This run uses the IHP SG13G2 PDK with a modified .lib file. The gates' delay, capacitance and power values were changed, so the results differ from those of the original IHP SG13G2. The other PDK files (.lef, .gds, wire RC) are unchanged.

--- config.mk ---
export PLATFORM = ihp-sg13g2
export DESIGN_NAME = btn_press_encoder
export DESIGN_NICKNAME = d
export VERILOG_FILES = /design/src/rtl/btn_pkg.sv /design/src/rtl/btn_sync.sv /design/src/rtl/btn_press_encoder.sv
export SDC_FILE = /design/constraint.sdc
export NUM_CORES = 1
export LEC_CHECK = 0
export BUFFER_PORTS_ARGS = -buffer_cell sg13g2_buf_2
export CORE_AREA = 22 22 85 88
export CTS_BUF_LIST = sg13g2_buf_4 sg13g2_buf_8
export DETAILED_ROUTE_END_ITERATION = 6
export DIE_AREA = 0 0 107 110
export GPL_ROUTABILITY_DRIVEN = 0
export HOLD_SLACK_MARGIN = 0.03
export LIB_FILES = /design/modified/sg13g2_stdcell_typ_1p20V_25C.lib
export PLACE_DENSITY = 0.68
export SYNTH_ARGS = -nofsm -noshare
export SYNTH_HDL_FRONTEND = slang
export SYNTH_SLANG_ARGS = --single-unit
--- constraint.sdc ---
create_clock -name clk -period 1.13 [get_ports clk]
set_clock_uncertainty 0.15 [all_clocks]
set_input_delay 0.113 -clock clk [delete_from_list [all_inputs] [get_ports clk]]
set_output_delay 0.113 -clock clk [all_outputs]
set_load 0.03 [all_outputs]
--- src/rtl/btn_pkg.sv ---
// Shared FSM state encoding, default sizing and one-hot helpers for btn_press_encoder.
package btn_pkg;

    localparam int NBTN_DEF       = 4;
    localparam int CODE_W_DEF     = 2;
    localparam int DEB_CYCLES_DEF = 4;
    localparam int DEB_W_DEF      = 3;

    // Helpers operate on a fixed-width vector; callers zero-extend their snapshot.
    localparam int BTN_MAX        = 32;

    typedef enum logic [1:0] {
        ST_IDLE     = 2'd0,
        ST_DEBOUNCE = 2'd1,
        ST_HELD     = 2'd2,
        ST_RELEASE  = 2'd3
    } btn_state_e;

    function automatic int onehot_to_idx(input logic [BTN_MAX-1:0] v);
        int idx;
        idx = 0;
        for (int i = 0; i < BTN_MAX; i++) begin
            if (v[i]) begin
                idx = i;
            end
        end
        return idx;
    endfunction

    function automatic logic is_onehot(input logic [BTN_MAX-1:0] v);
        return (v != '0) && ((v & (v - 32'd1)) == '0);
    endfunction

endpackage

--- src/rtl/btn_sync.sv ---
// NBTN-wide two-flop synchroniser for raw asynchronous button levels, cleared by R.
module btn_sync #(
    parameter int W = 4
) (
    input  logic         clk,
    input  logic         R,
    input  logic [W-1:0] btn_i,
    output logic [W-1:0] bsync_o
);

    logic [W-1:0] s1_q;
    logic [W-1:0] s2_q;

    always_ff @(posedge clk) begin
        if (R) begin
            s1_q <= '0;
            s2_q <= '0;
        end else begin
            s1_q <= btn_i;
            s2_q <= s1_q;
        end
    end

    assign bsync_o = s2_q;

endmodule

--- src/rtl/btn_press_encoder.sv ---
// Debounces synchronised player buttons and emits a one-cycle press strobe with the button code.
// Optional macro BTN_MULTI_ERR_EN enables the multi strobe for multi-button snapshots.
module btn_press_encoder
    import btn_pkg::*;
#(
    parameter int NBTN       = NBTN_DEF,
    parameter int CODE_W     = CODE_W_DEF,
    parameter int DEB_CYCLES = DEB_CYCLES_DEF,
    parameter int DEB_W      = DEB_W_DEF
) (
    input  logic              clk,
    input  logic              R,
    input  logic [NBTN-1:0]   btn,
    input  logic              en,
    output logic              press,
    output logic [CODE_W-1:0] code,
    output logic              multi,
    output logic              busy
);

    localparam logic [DEB_W-1:0] DEB_LAST = DEB_W'(DEB_CYCLES - 1);

    logic [NBTN-1:0]    bsync;
    btn_state_e         state_q;
    logic [DEB_W-1:0]   cnt_q;
    logic [NBTN-1:0]    snap_q;
    logic               press_q;
    logic               multi_q;
    logic [CODE_W-1:0]  code_q;

    logic [BTN_MAX-1:0] snap_ext;
    logic               snap_onehot;
    logic [CODE_W-1:0]  snap_idx;

    btn_sync #(
        .W (NBTN)
    ) u_sync (
        .clk     (clk),
        .R       (R),
        .btn_i   (btn),
        .bsync_o (bsync)
    );

    assign snap_ext    = BTN_MAX'(snap_q);
    assign snap_onehot = is_onehot(snap_ext);
    assign snap_idx    = CODE_W'(onehot_to_idx(snap_ext));

    // press/multi default low every cycle so each is exactly one cycle wide.
    always_ff @(posedge clk) begin
        if (R) begin
            state_q <= ST_IDLE;
            cnt_q   <= '0;
            snap_q  <= '0;
            press_q <= 1'b0;
            multi_q <= 1'b0;
            code_q  <= '0;
        end else begin
            press_q <= 1'b0;
            multi_q <= 1'b0;
            case (state_q)
                ST_IDLE: begin
                    if (en && (bsync != '0)) begin
                        snap_q  <= bsync;
                        cnt_q   <= '0;
                        state_q <= ST_DEBOUNCE;
                    end
                end
                ST_DEBOUNCE: begin
                    if (bsync != snap_q) begin
                        cnt_q   <= '0;
                        state_q <= ST_IDLE;
                    end else if (cnt_q == DEB_LAST) begin
                        cnt_q   <= '0;
                        state_q <= ST_HELD;
                        if (snap_onehot) begin
                            press_q <= 1'b1;
                            code_q  <= snap_idx;
                        end
`ifdef BTN_MULTI_ERR_EN
                        else begin
                            multi_q <= 1'b1;
                        end
`endif
                    end else begin
                        cnt_q <= cnt_q + 1'b1;
                    end
                end
                ST_HELD: begin
                    // Extra buttons joining an accepted press are deliberately ignored.
                    if (bsync == '0) begin
                        cnt_q   <= '0;
                        state_q <= ST_RELEASE;
                    end
                end
                ST_RELEASE: begin
                    if (bsync != '0) begin
                        cnt_q   <= '0;
                        state_q <= ST_HELD;
                    end else if (cnt_q == DEB_LAST) begin
                        cnt_q   <= '0;
                        state_q <= ST_IDLE;
                    end else begin
                        cnt_q <= cnt_q + 1'b1;
                    end
                end
                default: begin
                    cnt_q   <= '0;
                    state_q <= ST_IDLE;
                end
            endcase
        end
    end

    assign press = press_q;
    assign multi = multi_q;
    assign code  = code_q;
    assign busy  = (state_q != ST_IDLE);

endmodule

--- ihp-sg13g2_excerpts/config.mk ---
# From ihp-sg13g2/config.mk (excerpt)
# The design's config.mk overrides what is set with ?=.
export DONT_USE_CELLS += \
sg13g2_lgcp_1 \
sg13g2_sighold \
sg13g2_slgcp_1 \
sg13g2_dfrbp_2
export MIN_ROUTING_LAYER    ?= Metal2
export MAX_ROUTING_LAYER    ?= Metal5
--- ihp-sg13g2_excerpts/tech.lef ---
# From ihp-sg13g2/lef/sg13g2_tech.lef (excerpt)
LAYER Metal2
  TYPE ROUTING ;
  DIRECTION VERTICAL ;
  PITCH 0.48 ;
  WIDTH 0.20 ;
END Metal2
LAYER Metal3
  TYPE ROUTING ;
  DIRECTION HORIZONTAL ;
  PITCH 0.42 ;
  WIDTH 0.20 ;
END Metal3
LAYER Metal4
  TYPE ROUTING ;
  DIRECTION VERTICAL ;
  PITCH 0.48 ;
  WIDTH 0.20 ;
END Metal4
LAYER Metal5
  TYPE ROUTING ;
  DIRECTION HORIZONTAL ;
  PITCH 0.42 ;
  WIDTH 0.20 ;
END Metal5
# From ihp-sg13g2/lef/sg13g2_stdcell.lef (excerpt)
SITE CoreSite
  CLASS CORE ;
  SIZE 0.48 BY 3.78 ;
END CoreSite
--- ihp-sg13g2_excerpts/setRC.tcl ---
# From ihp-sg13g2/setRC.tcl (excerpt)
# kohm/um and pF/um, for estimates until the routed wires are extracted.
set_layer_rc -layer Metal2 -resistance 2.53519E-03 -capacitance 1.69121E-04
set_layer_rc -layer Metal3 -resistance 1.54329E-03 -capacitance 1.82832E-04
set_layer_rc -layer Metal4 -resistance 6.31424E-04 -capacitance 1.66454E-04
set_layer_rc -layer Metal5 -resistance 6.84051E-04 -capacitance 8.57431E-05
set_wire_rc -signal -resistance 2.07259E-03 -capacitance 1.73072E-04
set_wire_rc -clock -resistance 2.48603E-03 -capacitance 1.44812E-04
--- ihp-sg13g2_excerpts/modified/cells.lib ---
/* Modified .lib (not the original IHP SG13G2 values) */
/* An excerpt, not the whole library; the values are the modified ones that the flow read. Cells:
   for some kinds of gate, the type with the most instances after synthesis of run 1. Some cells of
   the worst setup path after synthesis of run 1 are included. Delay tables are given for some arcs
   of that path, cut to the rows and columns near its slews and loads. Where several tables fit an
   arc's edges, the slowest sets its delay; tables that set no delay on this path are left out. The
   other tables are samples, cut to their first index points. Other cells, attributes and tables are
   omitted. */
/* /design/modified/sg13g2_stdcell_typ_1p20V_25C.lib (modified) */
library (sg13g2_stdcell_typ_1p20V_25C) {
  delay_model : table_lookup;
  capacitive_load_unit (1,pf);
  leakage_power_unit : "1pW";
  time_unit : "1ns";
  voltage_unit : "1V";
  input_threshold_pct_fall : 50;
  input_threshold_pct_rise : 50;
  nom_voltage : 1.2;
  output_threshold_pct_fall : 50;
  output_threshold_pct_rise : 50;
  slew_lower_threshold_pct_fall : 20;
  slew_lower_threshold_pct_rise : 20;
  slew_upper_threshold_pct_fall : 80;
  slew_upper_threshold_pct_rise : 80;
  power_lut_template (POWER_7x7ds1) {
    variable_1 : input_transition_time;
    variable_2 : total_output_net_capacitance;
  }
  lu_table_template (TIMING_DELAY_7x7ds1) {
    variable_1 : input_net_transition;
    variable_2 : total_output_net_capacitance;
  }
  power_lut_template (passive_POWER_7x1ds1) {
    variable_1 : input_transition_time;
  }
  cell (sg13g2_a21oi_1) {
    area : 9.072;
    cell_leakage_power : 72.1205;
    pin (Y) {
      direction : "output";
      function : "!((A1*A2)+B1)";
      timing () {
        related_pin : "A1";
        timing_sense : negative_unate;
        timing_type : combinational;
        cell_rise (TIMING_DELAY_7x7ds1) {
          index_1 ("0.0186, 0.0966, 0.174");
          index_2 ("0.001, 0.0234, 0.039");
          values ( \
            "0.0478484, 0.182277, 0.274111", \
            "0.0741008, 0.215385, 0.307651", \
            "0.0884713, 0.243221, 0.336661" \
          );
        }
      }
      internal_power () {
        related_pin : "B1";
        rise_power (POWER_7x7ds1) {
          index_1 ("0.0186, 0.0966");
          index_2 ("0.001, 0.0234");
          values ( \
            "0.00145515, 0.00174549", \
            "0.00141658, 0.00158401" \
          );
        }
      }
    }
    pin (A1) {
      direction : "input";
      capacitance : 0.00253169;
    }
    pin (A2) {
      direction : "input";
      capacitance : 0.00256157;
    }
    pin (B1) {
      direction : "input";
      capacitance : 0.00241776;
    }
  }
  cell (sg13g2_and3_1) {
    area : 12.7008;
    cell_leakage_power : 95.3303;
    pin (X) {
      direction : "output";
      function : "(A*B*C)";
      timing () {
        related_pin : "A";
        timing_sense : positive_unate;
        timing_type : combinational;
        cell_rise (TIMING_DELAY_7x7ds1) {
          index_1 ("0.0966, 0.174");
          index_2 ("0.001, 0.0234");
          values ( \
            "0.149691, 0.243316", \
            "0.178164, 0.273677" \
          );
        }
      }
    }
    pin (A) {
      direction : "input";
      capacitance : 0.00233286;
    }
    pin (B) {
      direction : "input";
      capacitance : 0.00231326;
    }
    pin (C) {
      direction : "input";
      capacitance : 0.00232068;
    }
  }
  cell (sg13g2_buf_1) {
    area : 7.2576;
    cell_leakage_power : 59.5712;
    pin (X) {
      direction : "output";
      function : "A";
      timing () {
        related_pin : "A";
        timing_sense : positive_unate;
        timing_type : combinational;
        cell_rise (TIMING_DELAY_7x7ds1) {
          index_1 ("0.0186, 0.0966");
          index_2 ("0.001, 0.0234");
          values ( \
            "0.0402577, 0.0934052", \
            "0.0672092, 0.120875" \
          );
        }
      }
    }
    pin (A) {
      direction : "input";
      capacitance : 0.0026708;
    }
  }
  cell (sg13g2_dfrbpq_1) {
    area : 48.9888;
    cell_leakage_power : 357.361;
    pin (Q) {
      direction : "output";
      function : "IQ";
      timing () {
        related_pin : "CLK";
        timing_sense : non_unate;
        timing_type : rising_edge;
        cell_rise (TIMING_DELAY_7x7ds1) {
          index_1 ("0.0186, 0.0966, 0.174");
          index_2 ("0.001, 0.0234");
          values ( \
            "0.176633, 0.250358", \
            "0.219088, 0.293463", \
            "0.248094, 0.322332" \
          );
        }
      }
    }
    pin (CLK) {
      direction : "input";
      capacitance : 0.00299125;
      internal_power () {
        rise_power (passive_POWER_7x1ds1) {
          index_1 ("0.0186, 0.0966, 0.174");
          values ( \
            "0.00640714, 0.00618309, 0.0061984" \
          );
        }
      }
    }
    pin (D) {
      direction : "input";
      capacitance : 0.00153319;
    }
    pin (RESET_B) {
      direction : "input";
      capacitance : 0.00549359;
    }
    ff (IQ,IQN) {
      clear : "RESET_B'";
      clocked_on : "CLK";
      next_state : "D";
    }
  }
  cell (sg13g2_inv_1) {
    area : 5.4432;
    cell_leakage_power : 34.0217;
    pin (Y) {
      direction : "output";
      function : "!(A)";
      timing () {
        related_pin : "A";
        timing_sense : negative_unate;
        timing_type : combinational;
        cell_rise (TIMING_DELAY_7x7ds1) {
          index_1 ("0.0186, 0.0966, 0.174");
          index_2 ("0.001, 0.0234");
          values ( \
            "0.0166574, 0.0687665", \
            "0.0322651, 0.103177", \
            "0.040062, 0.130434" \
          );
        }
      }
    }
    pin (A) {
      direction : "input";
      capacitance : 0.00324022;
    }
  }
  cell (sg13g2_nand2_1) {
    area : 7.2576;
    cell_leakage_power : 53.6221;
    pin (Y) {
      direction : "output";
      function : "!(A*B)";
    }
    pin (A) {
      direction : "input";
      capacitance : 0.00334768;
    }
    pin (B) {
      direction : "input";
      capacitance : 0.00345462;
    }
  }
  cell (sg13g2_nand3_1) {
    area : 9.072;
    pin (Y) {
      direction : "output";
      function : "!(A*B*C)";
      timing () {
        related_pin : "B";
        timing_sense : negative_unate;
        timing_type : combinational;
        cell_fall (TIMING_DELAY_7x7ds1) {
          index_1 ("0.0186, 0.0966");
          index_2 ("0.001, 0.0234, 0.039");
          values ( \
            "0.0415855, 0.147142, 0.219682", \
            "0.0618547, 0.173991, 0.246897" \
          );
        }
      }
    }
    pin (A) {
      direction : "input";
      capacitance : 0.00334053;
    }
    pin (B) {
      direction : "input";
      capacitance : 0.00349101;
    }
    pin (C) {
      direction : "input";
      capacitance : 0.00345584;
    }
  }
  cell (sg13g2_nor2b_1) {
    area : 9.072;
    cell_leakage_power : 75.5496;
    pin (Y) {
      direction : "output";
      function : "!(A+!B_N)";
      internal_power () {
        related_pin : "B_N";
        rise_power (POWER_7x7ds1) {
          index_1 ("0.0186, 0.0966, 0.174");
          index_2 ("0.001, 0.0234, 0.039");
          values ( \
            "0.0026195, 0.00271992, 0.00271275", \
            "0.00255969, 0.00268822, 0.00274447", \
            "0.00253967, 0.00265772, 0.00266182" \
          );
        }
      }
    }
    pin (A) {
      direction : "input";
      capacitance : 0.0026019;
    }
    pin (B_N) {
      direction : "input";
      capacitance : 0.00201668;
    }
  }
  cell (sg13g2_nor3_2) {
    area : 16.3296;
    pin (Y) {
      direction : "output";
      function : "!(A+B+C)";
      timing () {
        related_pin : "C";
        timing_sense : negative_unate;
        timing_type : combinational;
        cell_fall (TIMING_DELAY_7x7ds1) {
          index_1 ("0.0186, 0.0966");
          index_2 ("0.001, 0.0468");
          values ( \
            "0.0252032, 0.0862946", \
            "0.0498991, 0.13968" \
          );
        }
      }
    }
    pin (A) {
      direction : "input";
      capacitance : 0.00512612;
    }
    pin (B) {
      direction : "input";
      capacitance : 0.0051191;
    }
    pin (C) {
      direction : "input";
      capacitance : 0.00495895;
    }
  }
  cell (sg13g2_o21ai_1) {
    area : 9.072;
    cell_leakage_power : 97.5128;
    pin (Y) {
      direction : "output";
      function : "!((A1+A2)*B1)";
      timing () {
        related_pin : "A1";
        timing_sense : negative_unate;
        timing_type : combinational;
        cell_rise (TIMING_DELAY_7x7ds1) {
          index_1 ("0.0186, 0.0966, 0.174");
          index_2 ("0.001, 0.0234");
          values ( \
            "0.0454522, 0.152066", \
            "0.0648368, 0.174102", \
            "0.0774411, 0.19296" \
          );
        }
      }
    }
    pin (A1) {
      direction : "input";
      capacitance : 0.00337155;
    }
    pin (A2) {
      direction : "input";
      capacitance : 0.0033406;
    }
    pin (B1) {
      direction : "input";
      capacitance : 0.00320963;
    }
  }
  cell (sg13g2_or2_1) {
    area : 9.072;
    cell_leakage_power : 79.2775;
    pin (X) {
      direction : "output";
      function : "(A+B)";
      timing () {
        related_pin : "A";
        timing_sense : positive_unate;
        timing_type : combinational;
        cell_rise (TIMING_DELAY_7x7ds1) {
          index_1 ("0.0186, 0.0966");
          index_2 ("0.001, 0.0234, 0.039");
          values ( \
            "0.062567, 0.135799, 0.184009", \
            "0.103819, 0.177631, 0.225901" \
          );
        }
      }
    }
    pin (A) {
      direction : "input";
      capacitance : 0.00222187;
    }
    pin (B) {
      direction : "input";
      capacitance : 0.00206741;
    }
  }
  cell (sg13g2_tiehi) {
    area : 7.2576;
    cell_leakage_power : 30.775;
    pin (L_HI) {
      direction : "output";
      function : "1";
    }
  }
  cell (sg13g2_xnor2_1) {
    area : 14.5152;
    cell_leakage_power : 136.337;
    pin (Y) {
      direction : "output";
      function : "!(A^B)";
      timing () {
        related_pin : "A";
        timing_sense : positive_unate;
        timing_type : combinational;
        when : "B";
        cell_rise (TIMING_DELAY_7x7ds1) {
          index_1 ("0.0966, 0.174");
          index_2 ("0.001, 0.0234, 0.039");
          values ( \
            "0.111184, 0.184974, 0.231489", \
            "0.133862, 0.208842, 0.255536" \
          );
        }
      }
    }
    pin (A) {
      direction : "input";
      capacitance : 0.00449743;
    }
    pin (B) {
      direction : "input";
      capacitance : 0.00407065;
    }
  }
}
(results with the modified .lib)
======== Cells and area after synthesis of run 1, for the excerpt's cell types ========
instances and area
  cell             count  area (um2)
  dfrbpq_1         20     979.8
  nor2b_1          12     108.9
  a21oi_1          11     99.8
  nand2_1          8      58.1
  nand3_1          6      54.4
  nor3_2           4      65.3
  xnor2_1          4      58.1
  o21ai_1          4      36.3
  inv_1            4      21.8
  buf_1            3      21.8
  and3_1           2      25.4
  or2_1            1      9.1
  tiehi            1      7.3
  other types (9)  18     188.7
  total            98     1,734.6

======== Worst setup path after synthesis of run 1, arc by arc ========
OpenSTA, ideal clock, no wires.
launch
  path kind ............................... register -> register
  clock arrival at the launching flip-flop .. 0.0000 ns
arc by arc
  cell      pins    edges       slew at the input (ns)  fanout  output load (pF)  arc delay (ns)
  dfrbpq_1  CLK->Q  rise->rise  0.0000                  6       0.0208            0.2314
  xnor2_1   A->Y    rise->rise  0.1051                  1       0.0036            0.1223
  nand3_1   B->Y    rise->fall  0.0728                  2       0.0084            0.0920
  nor3_2    B->Y    fall->rise  0.0776                  6       0.0155            0.1717
  and3_1    A->X    rise->rise  0.1591                  1       0.0051            0.1901
  nor3_2    C->Y    rise->fall  0.0537                  1       0.0015            0.0372
at the end point
  arrival time ............................ 0.8448 ns
  data required time ...................... 0.8377 ns
  setup slack ............................. -0.0072 ns

(results with the modified .lib)
==> summary.md, run 1 <==
| Metric | Value |
|---|---|
| Nets | 165 |
| Req. time, crit path | just under 1000 ps |
| Total gr overflow | 0 |
| Post-Synthesis Cells | 98 |
| Latest clock arrival within the worst-skew pair | 150 ps |
| ANT nets after route | 0 |
| # rows | 17 |
| Maximum clock frequency | between 800 and 900 MHz |
| Seq/Total Area, Yosys | a little under three fifths |
| Cells along the critical path | xnor2_1 > nand3b_1 > nor3_2 > buf_2 > and3_1 > nor3_2 |
| CTS tree | done |
| YS warnings | 1 |
| Metal4 routed WL | 108 um |
| Hold WS | roughly 140 ps |
| Power Total | roughly 1.0 mW |
| Ant. Diodes | 0 |
| Static leakage | between 60 and 70 nW |
| Final Max Tran Viols | 0 |
| Vias in the first global route | ~800 |
| Post-DP HPWL | 2030 um |
| Crit-path most repeated cell | nor3_2 |
| Synth Area per Inst | around 18 um^2 |
| Metal2 Wirelength | 1590 um |
| Status | finished with violations |
| Final setup vio count | 3 |
| Tot GR Track Use | under 10% |
| Num CTS Buffers | 5 |
| First-pass GRT wire length | 4700 um |
| Die span in y | around 110 um |
| Critical path's slowest cell | dfrbpq_2 |
| Failing checks | negative setup slack |
| Area Overhead vs Synth | 34.0% |
| Flops & latches, synth | 20 |
| Max Root-Sink Buffers | 2 |
| Final worst-path cycle share | 101% |
| Crit Path Class | flop to flop |
| Dpl ws | -98.7 ps |
| Largest net degree at the start of global routing | 9 |
| Die area | about 12000 um^2 |
| Tmin final | around 1100 ps |
| First DRT Iteration DRCs | a little over 60 |
| Crit Path Max Fanout | 6 |
| CTS root buffer | buf_4 |
| Starting density of the core | about 43% |
| Clock-pin slew on the worst setup and hold paths | approximately 30 ps |
| Pre-Repair DR Iteration Count | 4 |
| Rel. slew slack | 94.3% |
| Initial antenna violation count | 0 |
| Buf/Inv on CP | 1 |
| I/O Buffers | 10 |
| Startpoint type of the worst setup path | flop |
| Core area | approximately 4000 um^2 |
| Endpoints failing hold | 0 |
| HP Class | flop to flop |
| Count of different cell masters after synthesis | 22 |
| PD cells | roughly 450 nW/um^2 |
| Die X | between 100 and 150 um |
| Fill count | between 200 and 250 |
| Max-fanout violation count | 0 |
| Vias | roughly 770 |
| IO Pins | 12 |
| Final WS setup | -13.9 ps |
| Flop-to-flop setup slack | -10 ps |
| Mapped Area | about 1700 um^2 |
| Routed Metal3 length | roughly 1100 um |
| Total wire length | ~2800 um |
| Crit path DAT | approximately 1000 ps |
| Worst setup EP type | flop |
| Worst slew pin tran | 142 ps |
| DR vias/cell | 4.96 |
| Worst VDD drop | ~2.6 mV |
| # Taps | 0 |
| Max Cap Viol | 0 |
| RSZ-0062 raised after global routing | yes |
| Share of cells above drive strength 1 | 26.3% |
| Largest delay share family, worst path | simple AND/OR/NAND/NOR gates |
| H-tree Lvls | 2 |
| CP max stage delay | roughly 210 ps |
| Wire per inst | 17.9 um |
| Post-route DRC | 0 |
| Post-layout util | ~58% |
| Clk sink count | 20 |
synthesized netlist by cell type (all sizes together):
cell	count	area (um^2)
a21o	1	14.5
a21oi	11	99.8
and3	2	25.4
buf	3	21.8
dfrbpq	20	980
inv	4	21.8
nand2	8	58.1
nand2b	2	18.1
nand3	6	54.4
nand3b	3	38.1
nor2	6	47.2
nor2b	12	109
nor3	7	92.5
nor4	1	21.8
o21ai	4	36.3
or2	1	9.07
tiehi	1	7.26
tielo	1	7.26
xnor2	4	58.1
xor2	1	14.5
report_power, final:
part           internal [mW]  switching [mW]
Clock                  0.163           0.154
Sequential             0.575         0.00762
Combinational         0.0595          0.0820
registers in the layout, indices dropped and copies added (netlist names):
name	cells
snap_q	4
u_sync.s1_q	4
state_q	2
press	1
u_sync.bsync_o	4
cnt_q	3
code	2
cell type report:
type	count	area [um^2]	area share (%)
tie	21	152	6.56
multi-input combinational	69	735	31.6
inverter	4	21.8	0.937
timing repair buffer	37	352	15.1
clock buffer	5	72.6	3.12
sequential	20	991	42.6
kinds of logic (layout without fill, tap and decap cells):
kind of cell           count (synthesis)  after routing  share of synthesized area, %
AND/OR/NAND/NOR                       48             48                          27.3
flip-flops                            20             20                          56.5
AO/OA/AOI/OAI                         16             16                          8.68
buffers and inverters                  7             46                          2.51
XOR/XNOR                               5              5                          4.18
other                                  2             21                         0.837
stage by stage:
step / cells / instance area, um^2 / setup TNS [ps]
detailed placement: 138 / 2040 / -382
CTS: 154 / 2280 / -36.9
global placement: 138 / 2040 / -52.0
finish: 156 / 2320 / -16.7
global route: 156 / 2320 / -513
floorplan: 117 / 1870 / 0
path summary, 6_finish.rpt:
check | from | depth (start not counted) | endpoint
max | u_sync.bsync_o[0] | 6 | code[1]
min | u_sync.s1_q[0] | 1 | u_sync.bsync_o[0]
max reg2reg | u_sync.bsync_o[0] | 6 | code[1]
min reg2reg | u_sync.s1_q[0] | 1 | u_sync.bsync_o[0]
placed cells by master, fill, tap and decap left out:
master / netlist / layout
tiehi: 1 / 20
buf_2: 0 / 16
buf_1: 3 / 15
dfrbpq_1: 20 / 14
nor2b_1: 12 / 11
nand2_1: 8 / 8
a21oi_1: 11 / 8
nand3_1: 6 / 6
nor3_2: 4 / 6
dlygate4sd3_1: 0 / 6
dfrbpq_2: 0 / 6
buf_4: 0 / 5
inv_1: 4 / 4
xnor2_1: 4 / 4
nor2_1: 5 / 4
o21ai_1: 4 / 4
nand3b_1: 3 / 3
a21oi_2: 0 / 3
nor2_2: 1 / 2
nand2b_1: 2 / 2
and3_1: 2 / 2
nor4_2: 1 / 1
or2_1: 1 / 1
a21o_2: 1 / 1
nor3_1: 3 / 1
xor2_1: 1 / 1
nor2b_2: 0 / 1
tielo: 1 / 1
worst reg2reg max path, stage delays in order (launching register included):
cell and delay [ps]:
dfrbpq_2 210, xnor2_1 120, nand3b_1 120, nor3_2 100
buf_2 100, and3_1 160, nor3_2 40
timing repair:
item / in CTS / in global routing
pin swaps: 10 / 6
gates resized for setup: 8 / 7
endpoints found under the hold margin: 8 / 0
setup buffers: 5 / 2
setup endpoints to repair: 7 / 12
hold buffers: 6 / 0
layer usage:
layer,up-vias,global-route usage [%],share of wire (%)
Metal4,0,0,3.9
Metal3,21,5.41,39
Metal2,312,10.8,57
Metal1,441,-,-
Metal5,-,0,0
Note: power is estimated with default switching activity, not from simulation.
==> inputs of run 2 (changes only) <==
--- a/config.mk
+++ b/config.mk
@@ -13,7 +13,7 @@
 export GPL_ROUTABILITY_DRIVEN = 0
 export HOLD_SLACK_MARGIN = 0.03
 export LIB_FILES = /design/modified/sg13g2_stdcell_typ_1p20V_25C.lib
-export PLACE_DENSITY = 0.68
+export PLACE_DENSITY = 0.79
 export SYNTH_ARGS = -nofsm -noshare
 export SYNTH_HDL_FRONTEND = slang
 export SYNTH_SLANG_ARGS = --single-unit
(results with the modified .lib)
==> run 2 against run 1 <==
  * The run still ends with negative setup slack unresolved
  * Largest cell class unchanged
  * Non-clock buffer count increased by 1
  * Register-to-register slack hardly changed
  * Combinational power barely moved
  * Critical path type unchanged
  * Fmax hardly changed
  * Setup slack is essentially flat
  * Clock-buffer cell count did not move
  * Cell area is 1.1% higher
  * Routed wire length is 7.4% higher
  * Sequential power hardly changed
  * First-iteration DRC count down 18%
  * Global-route usage shrank 0.20 points
  * Core utilization increased by 0.63 points
==> summary.md, run 2 (synthesis gave the netlist of run 1 again) <==
| Metric | Value |
|---|---|
| Req. time, crit path | 990 ps (about the same) |
| Final setup vio count | 1 (-2) |
| CTS tree | done |
| Crit path DAT | 1000 ps (about the same) |
| Startpoint type of the worst setup path | flop |
| Final Max Tran Viols | 0 (unchanged) |
| Post-DP HPWL | 2080 um (+2.3%) |
| First DRT Iteration DRCs | 50 (-18%) |
| Worst slew pin tran | 159 ps (+16.9 ps) |
| Num CTS Buffers | 5 (unchanged) |
| Flop-to-flop setup slack | -10 ps (about the same) |
| Largest net degree at the start of global routing | 9 (unchanged) |
| Total gr overflow | 0 (unchanged) |
| Final WS setup | -13.8 ps (+0.0915 ps) |
| Setup TNS | -13.8 ps (+2.93 ps) |
| Worst setup EP type | flop |
| Placed Cells | 136 (-1.4%) |
| Status | finished with violations |
| Maximum clock frequency | 874 MHz (about the same) |
| Failing checks | negative setup slack |
| Vias | 819 (+5.8%) |
| Fill count | 226 (-0.44%) |
| IO Pins | 12 (unchanged) |
| Core area | 4040 um^2 (unchanged) |
| ANT nets after route | 0 (unchanged) |
| # Taps | 0 (unchanged) |
| Commonest cells after routing, fill and taps aside | tiehi (20), buf_1 (17), buf_2 (15) |
| Max-fanout violation count | 0 (unchanged) |
| Wire per inst | 19.1 um (+6.8%) |
| # rows | 17 (unchanged) |
| HP Class | input pin to flop |
| Tot GR Track Use | 3.70% (-0.20 points) |
| Crit Path Class | flop to flop |
| Clock-pin slew on the worst setup and hold paths | 30 ps (about the same) |
| H-tree Lvls | 2 (unchanged) |
| Crit Path Max Fanout | 5 (-1) |
| Final Non-Filler Cells | 157 (+0.64%) |
| Share of cells above drive strength 1 | 29.3% (+3.0 points) |
| DR vias/cell | 5.22 (+5.1%) |
| Final worst-path cycle share | 101% (about the same) |
| Total wire length | 3000 um (+7.4%) |
| Static leakage | 64.6 nW (-1.2%) |
| Pre-Repair DR Iteration Count | 4 (unchanged) |
| Post-route DRC | 0 (unchanged) |
| Worst VDD drop | 4.18 mV (+63%) |
| Ant. Diodes | 0 (unchanged) |
| Area Overhead vs Synth | 35.5% |
| Most common cell after layout, fill and taps aside | tiehi |
| Rel. slew slack | 93.7% (-0.68 points) |
| Tmin final | 1140 ps (-0.0915 ps) |
| Power Total | 1.05 mW (+0.86%) |
| Vias in the first global route | 774 (-3.0%) |
| Die X | 107 um (unchanged) |
| Max Root-Sink Buffers | 2 (unchanged) |
| Starting density of the core | 42.9% (unchanged) |
| Nets | 166 (+0.61%) |
| Max Cap Viol | 0 (unchanged) |
| Die span in y | 110 um (unchanged) |
| Clk sink count | 20 (unchanged) |
| PD cells | 447 nW/um^2 (-0.23%) |
| First-pass GRT wire length | 4590 um (-2.4%) |
| I/O Buffers | 10 (unchanged) |
| Latest clock arrival within the worst-skew pair | 150 ps (about the same) |
| Die area | 11800 um^2 (unchanged) |
| CTS root buffer | buf_4 |
| Initial antenna violation count | 0 (unchanged) |
| RSZ-0062 raised after global routing | yes |
| Endpoints failing hold | 0 (unchanged) |
run 2: area by class of cell:
cell class / count / area [um^2] / share of cell area, %
Clock buffer: 5 / 72.6 / 3.09
Inverter: 4 / 21.8 / 0.927
Timing Repair Buffer: 38 / 357 / 15.2
Sequential cell: 20 / 996 / 42.4
Multi-Input combinational cell: 69 / 749 / 31.9
Tie cell: 21 / 152 / 6.49
run 2: path summary, 6_finish.rpt:
check	startpoint	to	depth (start not counted)
worst max-delay path	u_sync.bsync_o[0]	code[1]	6
worst min-delay path	R	snap_q[0]	3
worst max register to register	u_sync.bsync_o[0]	code[1]	6
worst min register to register	u_sync.s1_q[1]	u_sync.bsync_o[1]	1
run 2: worst max-delay path: stages (launching register included):
cell	delay, ps
dfrbpq_2	230
xnor2_1	100
nand3b_1	110
nor3_2	110
buf_2	100
and3_1	160
nor3_2	40
run 2: layer usage:
layer   wire, um  part of all wire [%]  vias up  GRT usage (%)
Metal1         -                     -      442              -
Metal2      1790                    60      357           10.6
Metal3      1100                    37       20           4.87
Metal4       112                   3.7        0              0
Metal5         0                     0        -              0
run 2: metrics by stage:
stage	hold slack [ps]	setup WS, ps	util (%)	instance area, um^2
floorplan	67.3	1.58	-	1870
global placement	108	-42.0	50.2	2030
detailed placement	112	-72.3	50.2	2030
CTS	67.0	-19.4	55.7	2250
global route	82.9	-61.1	58.2	2350
finish	78.2	-13.8	58.2	2350
run 2: report_power, final:
part / switching, mW / internal (mW)
logic: 0.0827 / 0.0597
clock network: 0.158 / 0.163
registers: 0.0101 / 0.575
run 2: what timing repair did:
item                                   CTS  global route
setup endpoints to repair                7             8
endpoints found under the hold margin    8             0
hold buffers                             6             0
setup buffers                            4             6
cloned                                   0             0
resized for setup                        7            13
pin swaps                                4             6
==> inputs of run 3 (changes only) <==
--- a/config.mk
+++ b/config.mk
@@ -11,9 +11,10 @@
 export DETAILED_ROUTE_END_ITERATION = 6
 export DIE_AREA = 0 0 107 110
 export GPL_ROUTABILITY_DRIVEN = 0
-export HOLD_SLACK_MARGIN = 0.03
+export HOLD_SLACK_MARGIN = 0.12
 export LIB_FILES = /design/modified/sg13g2_stdcell_typ_1p20V_25C.lib
 export PLACE_DENSITY = 0.79
+export SLEW_MARGIN = 0
 export SYNTH_ARGS = -nofsm -noshare
 export SYNTH_HDL_FRONTEND = slang
 export SYNTH_SLANG_ARGS = --single-unit
(results with the modified .lib)
==> run 3 against run 2 <==
  * The run still ends with negative setup slack unresolved
  * Highest routed layer unchanged
  * Sequential power hardly changed
  * Combinational power hardly changed
  * Cell area stayed put
  * Clock-buffer cell count stayed put
  * Largest power group unchanged
  * Power hardly changed
  * Global-route usage hardly changed
  * Routed wire length is 0.10% lower
  * Final cell count stayed put
==> summary.md, run 3 (synthesis gave the netlist of run 1 again) <==
| Metric | Value |
|---|---|
| Max Root-Sink Buffers | 2 (unchanged) |
| Maximum clock frequency | 867 MHz (-0.79%) |
| Largest net degree at the start of global routing | 9 (unchanged) |
| Tmin final | 1150 ps (+9.06 ps) |
| Placed Cells | 136 (unchanged) |
| Endpoints failing hold | 0 (unchanged) |
| Total gr overflow | 0 (unchanged) |
| Die X | 107 um (unchanged) |
| CTS tree | done |
| Nets | 166 (unchanged) |
| Latest clock arrival within the worst-skew pair | 150 ps (about the same) |
| Starting density of the core | 42.9% (unchanged) |
| Tot GR Track Use | 3.71% (+0.0090 points) |
| Core area | 4040 um^2 (unchanged) |
| Crit Path Max Fanout | 5 (unchanged) |
| Clock-pin slew on the worst setup and hold paths | 30 ps (about the same) |
| Clk sink count | 20 (unchanged) |
| PD cells | 447 nW/um^2 (about the same) |
| Final Non-Filler Cells | 157 (unchanged) |
| Pre-Repair DR Iteration Count | 4 (unchanged) |
| Worst setup EP type | flop |
| Vias in the first global route | 777 (+0.39%) |
| DR vias/cell | 5.16 (-1.1%) |
| # rows | 17 (unchanged) |
| Ant. Diodes | 0 (unchanged) |
| Fill count | 226 (unchanged) |
| Failing checks | negative setup slack |
| Req. time, crit path | 990 ps (about the same) |
| # Taps | 0 (unchanged) |
| Total wire length | 3000 um (-0.10%) |
| Final worst-path cycle share | 102% (+0.80 points) |
| Worst VDD drop | 4.18 mV (about the same) |
| Post-route cell area | 2350 um^2 (unchanged) |
| Commonest cells after routing, fill and taps aside | tiehi (20), buf_1 (17), buf_2 (15) |
| CTS root buffer | buf_4 |
| Share of cells above drive strength 1 | 29.3% (unchanged) |
| Area Overhead vs Synth | 35.5% (unchanged) |
| IO Pins | 12 (unchanged) |
| ANT nets after route | 0 (unchanged) |
| Max Cap Viol | 0 (unchanged) |
| Worst slew pin tran | 161 ps (+1.72 ps) |
| Vias | 810 (-1.1%) |
| Area of placed instances | 2030 um^2 (unchanged) |
| Rel. slew slack | 93.6% (about the same) |
| Final setup vio count | 2 (+1) |
| Post-DP HPWL | 2080 um (unchanged) |
| Startpoint type of the worst setup path | flop |
| I/O Buffers | 10 (unchanged) |
| Die area | 11800 um^2 (unchanged) |
| RSZ-0062 raised after global routing | yes |
| Wire per inst | 19.1 um (about the same) |
| Die span in y | 110 um (unchanged) |
| Post-route DRC | 0 (unchanged) |
| First DRT Iteration DRCs | 48 (-4.0%) |
| Status | finished with violations |
| Num CTS Buffers | 5 (unchanged) |
| Post-layout util | 58.2% (unchanged) |
| HP Class | input pin to flop |
| Initial antenna violation count | 0 (unchanged) |
| Crit path DAT | 1010 ps (about the same) |
| Static leakage | 64.6 nW (unchanged) |
| First-pass GRT wire length | 4600 um (+0.31%) |
| Hold WS | 130 ps (+52.0 ps) |
| Most common cell after layout, fill and taps aside | tiehi |
| Max-fanout violation count | 0 (unchanged) |
| Final WS setup | -22.9 ps (-9.06 ps) |
| Crit Path Class | flop to flop |
| Final Max Tran Viols | 0 (unchanged) |
| H-tree Lvls | 2 (unchanged) |
## run 3: path summary, 6_finish.rpt
check / from / end / slack (ps) / cells past startpoint
worst max-delay path: u_sync.bsync_o[0] / code[1] / -20 / 6
worst min-delay path: R / cnt_q[2] / 130 / 3
worst max register to register: u_sync.bsync_o[0] / code[1] / -20 / 6
worst min register to register: u_sync.s1_q[1] / u_sync.bsync_o[1] / 140 / 1
## run 3: per-layer routing
metal | share of wire [%] | up-vias | GRT usage, % | routed length, um
Metal4 | 3.4 | 0 | 0 | 102
Metal5 | 0 | - | 0 | 0
Metal3 | 36 | 18 | 4.94 | 1090
Metal2 | 60 | 350 | 10.5 | 1810
Metal1 | - | 442 | - | -
## run 3: final cells by class
type,count,area [um^2],share of cell area (%)
Clock buffer,5,72.6,3.09
Inverter,4,21.8,0.927
Multi-Input combinational cell,69,749,31.9
Sequential cell,20,996,42.4
Tie cell,21,152,6.49
Timing Repair Buffer,38,357,15.2
## run 3: report_power, final
group	total (mW)	switching, mW	internal (mW)
Combinational	0.142	0.0827	0.0596
Sequential	0.585	0.0101	0.575
Clock	0.322	0.159	0.163
Total	1.05	0.252	0.798
## run 3: timing repair
item,4_1_cts,5_1_grt
pin swaps,4,6
endpoints found under the hold margin,12,0
hold buffers,6,0
gates resized for setup,7,13
setup buffers,4,6
endpoints found under the setup margin,7,8
## run 3: stage by stage
stage | setup TNS, ps | worst slack (ps) | power, mW
after floorplan | 0 | 1.58 | 0.654
after global placement | -81.6 | -42.0 | 0.686
after detailed placement | -201 | -72.3 | 0.692
after CTS | -42.6 | -19.4 | 1.04
after global routing | -383 | -61.1 | 1.10
final | -30.5 | -22.9 | 1.05
## run 3: worst max-delay path, stage by stage (launching register included)
cell	delay [ps]
dfrbpq_2	230
xnor2_1	100
nand3b_1	110
nor3_2	120
buf_2	100
and3_1	160
nor3_2	40
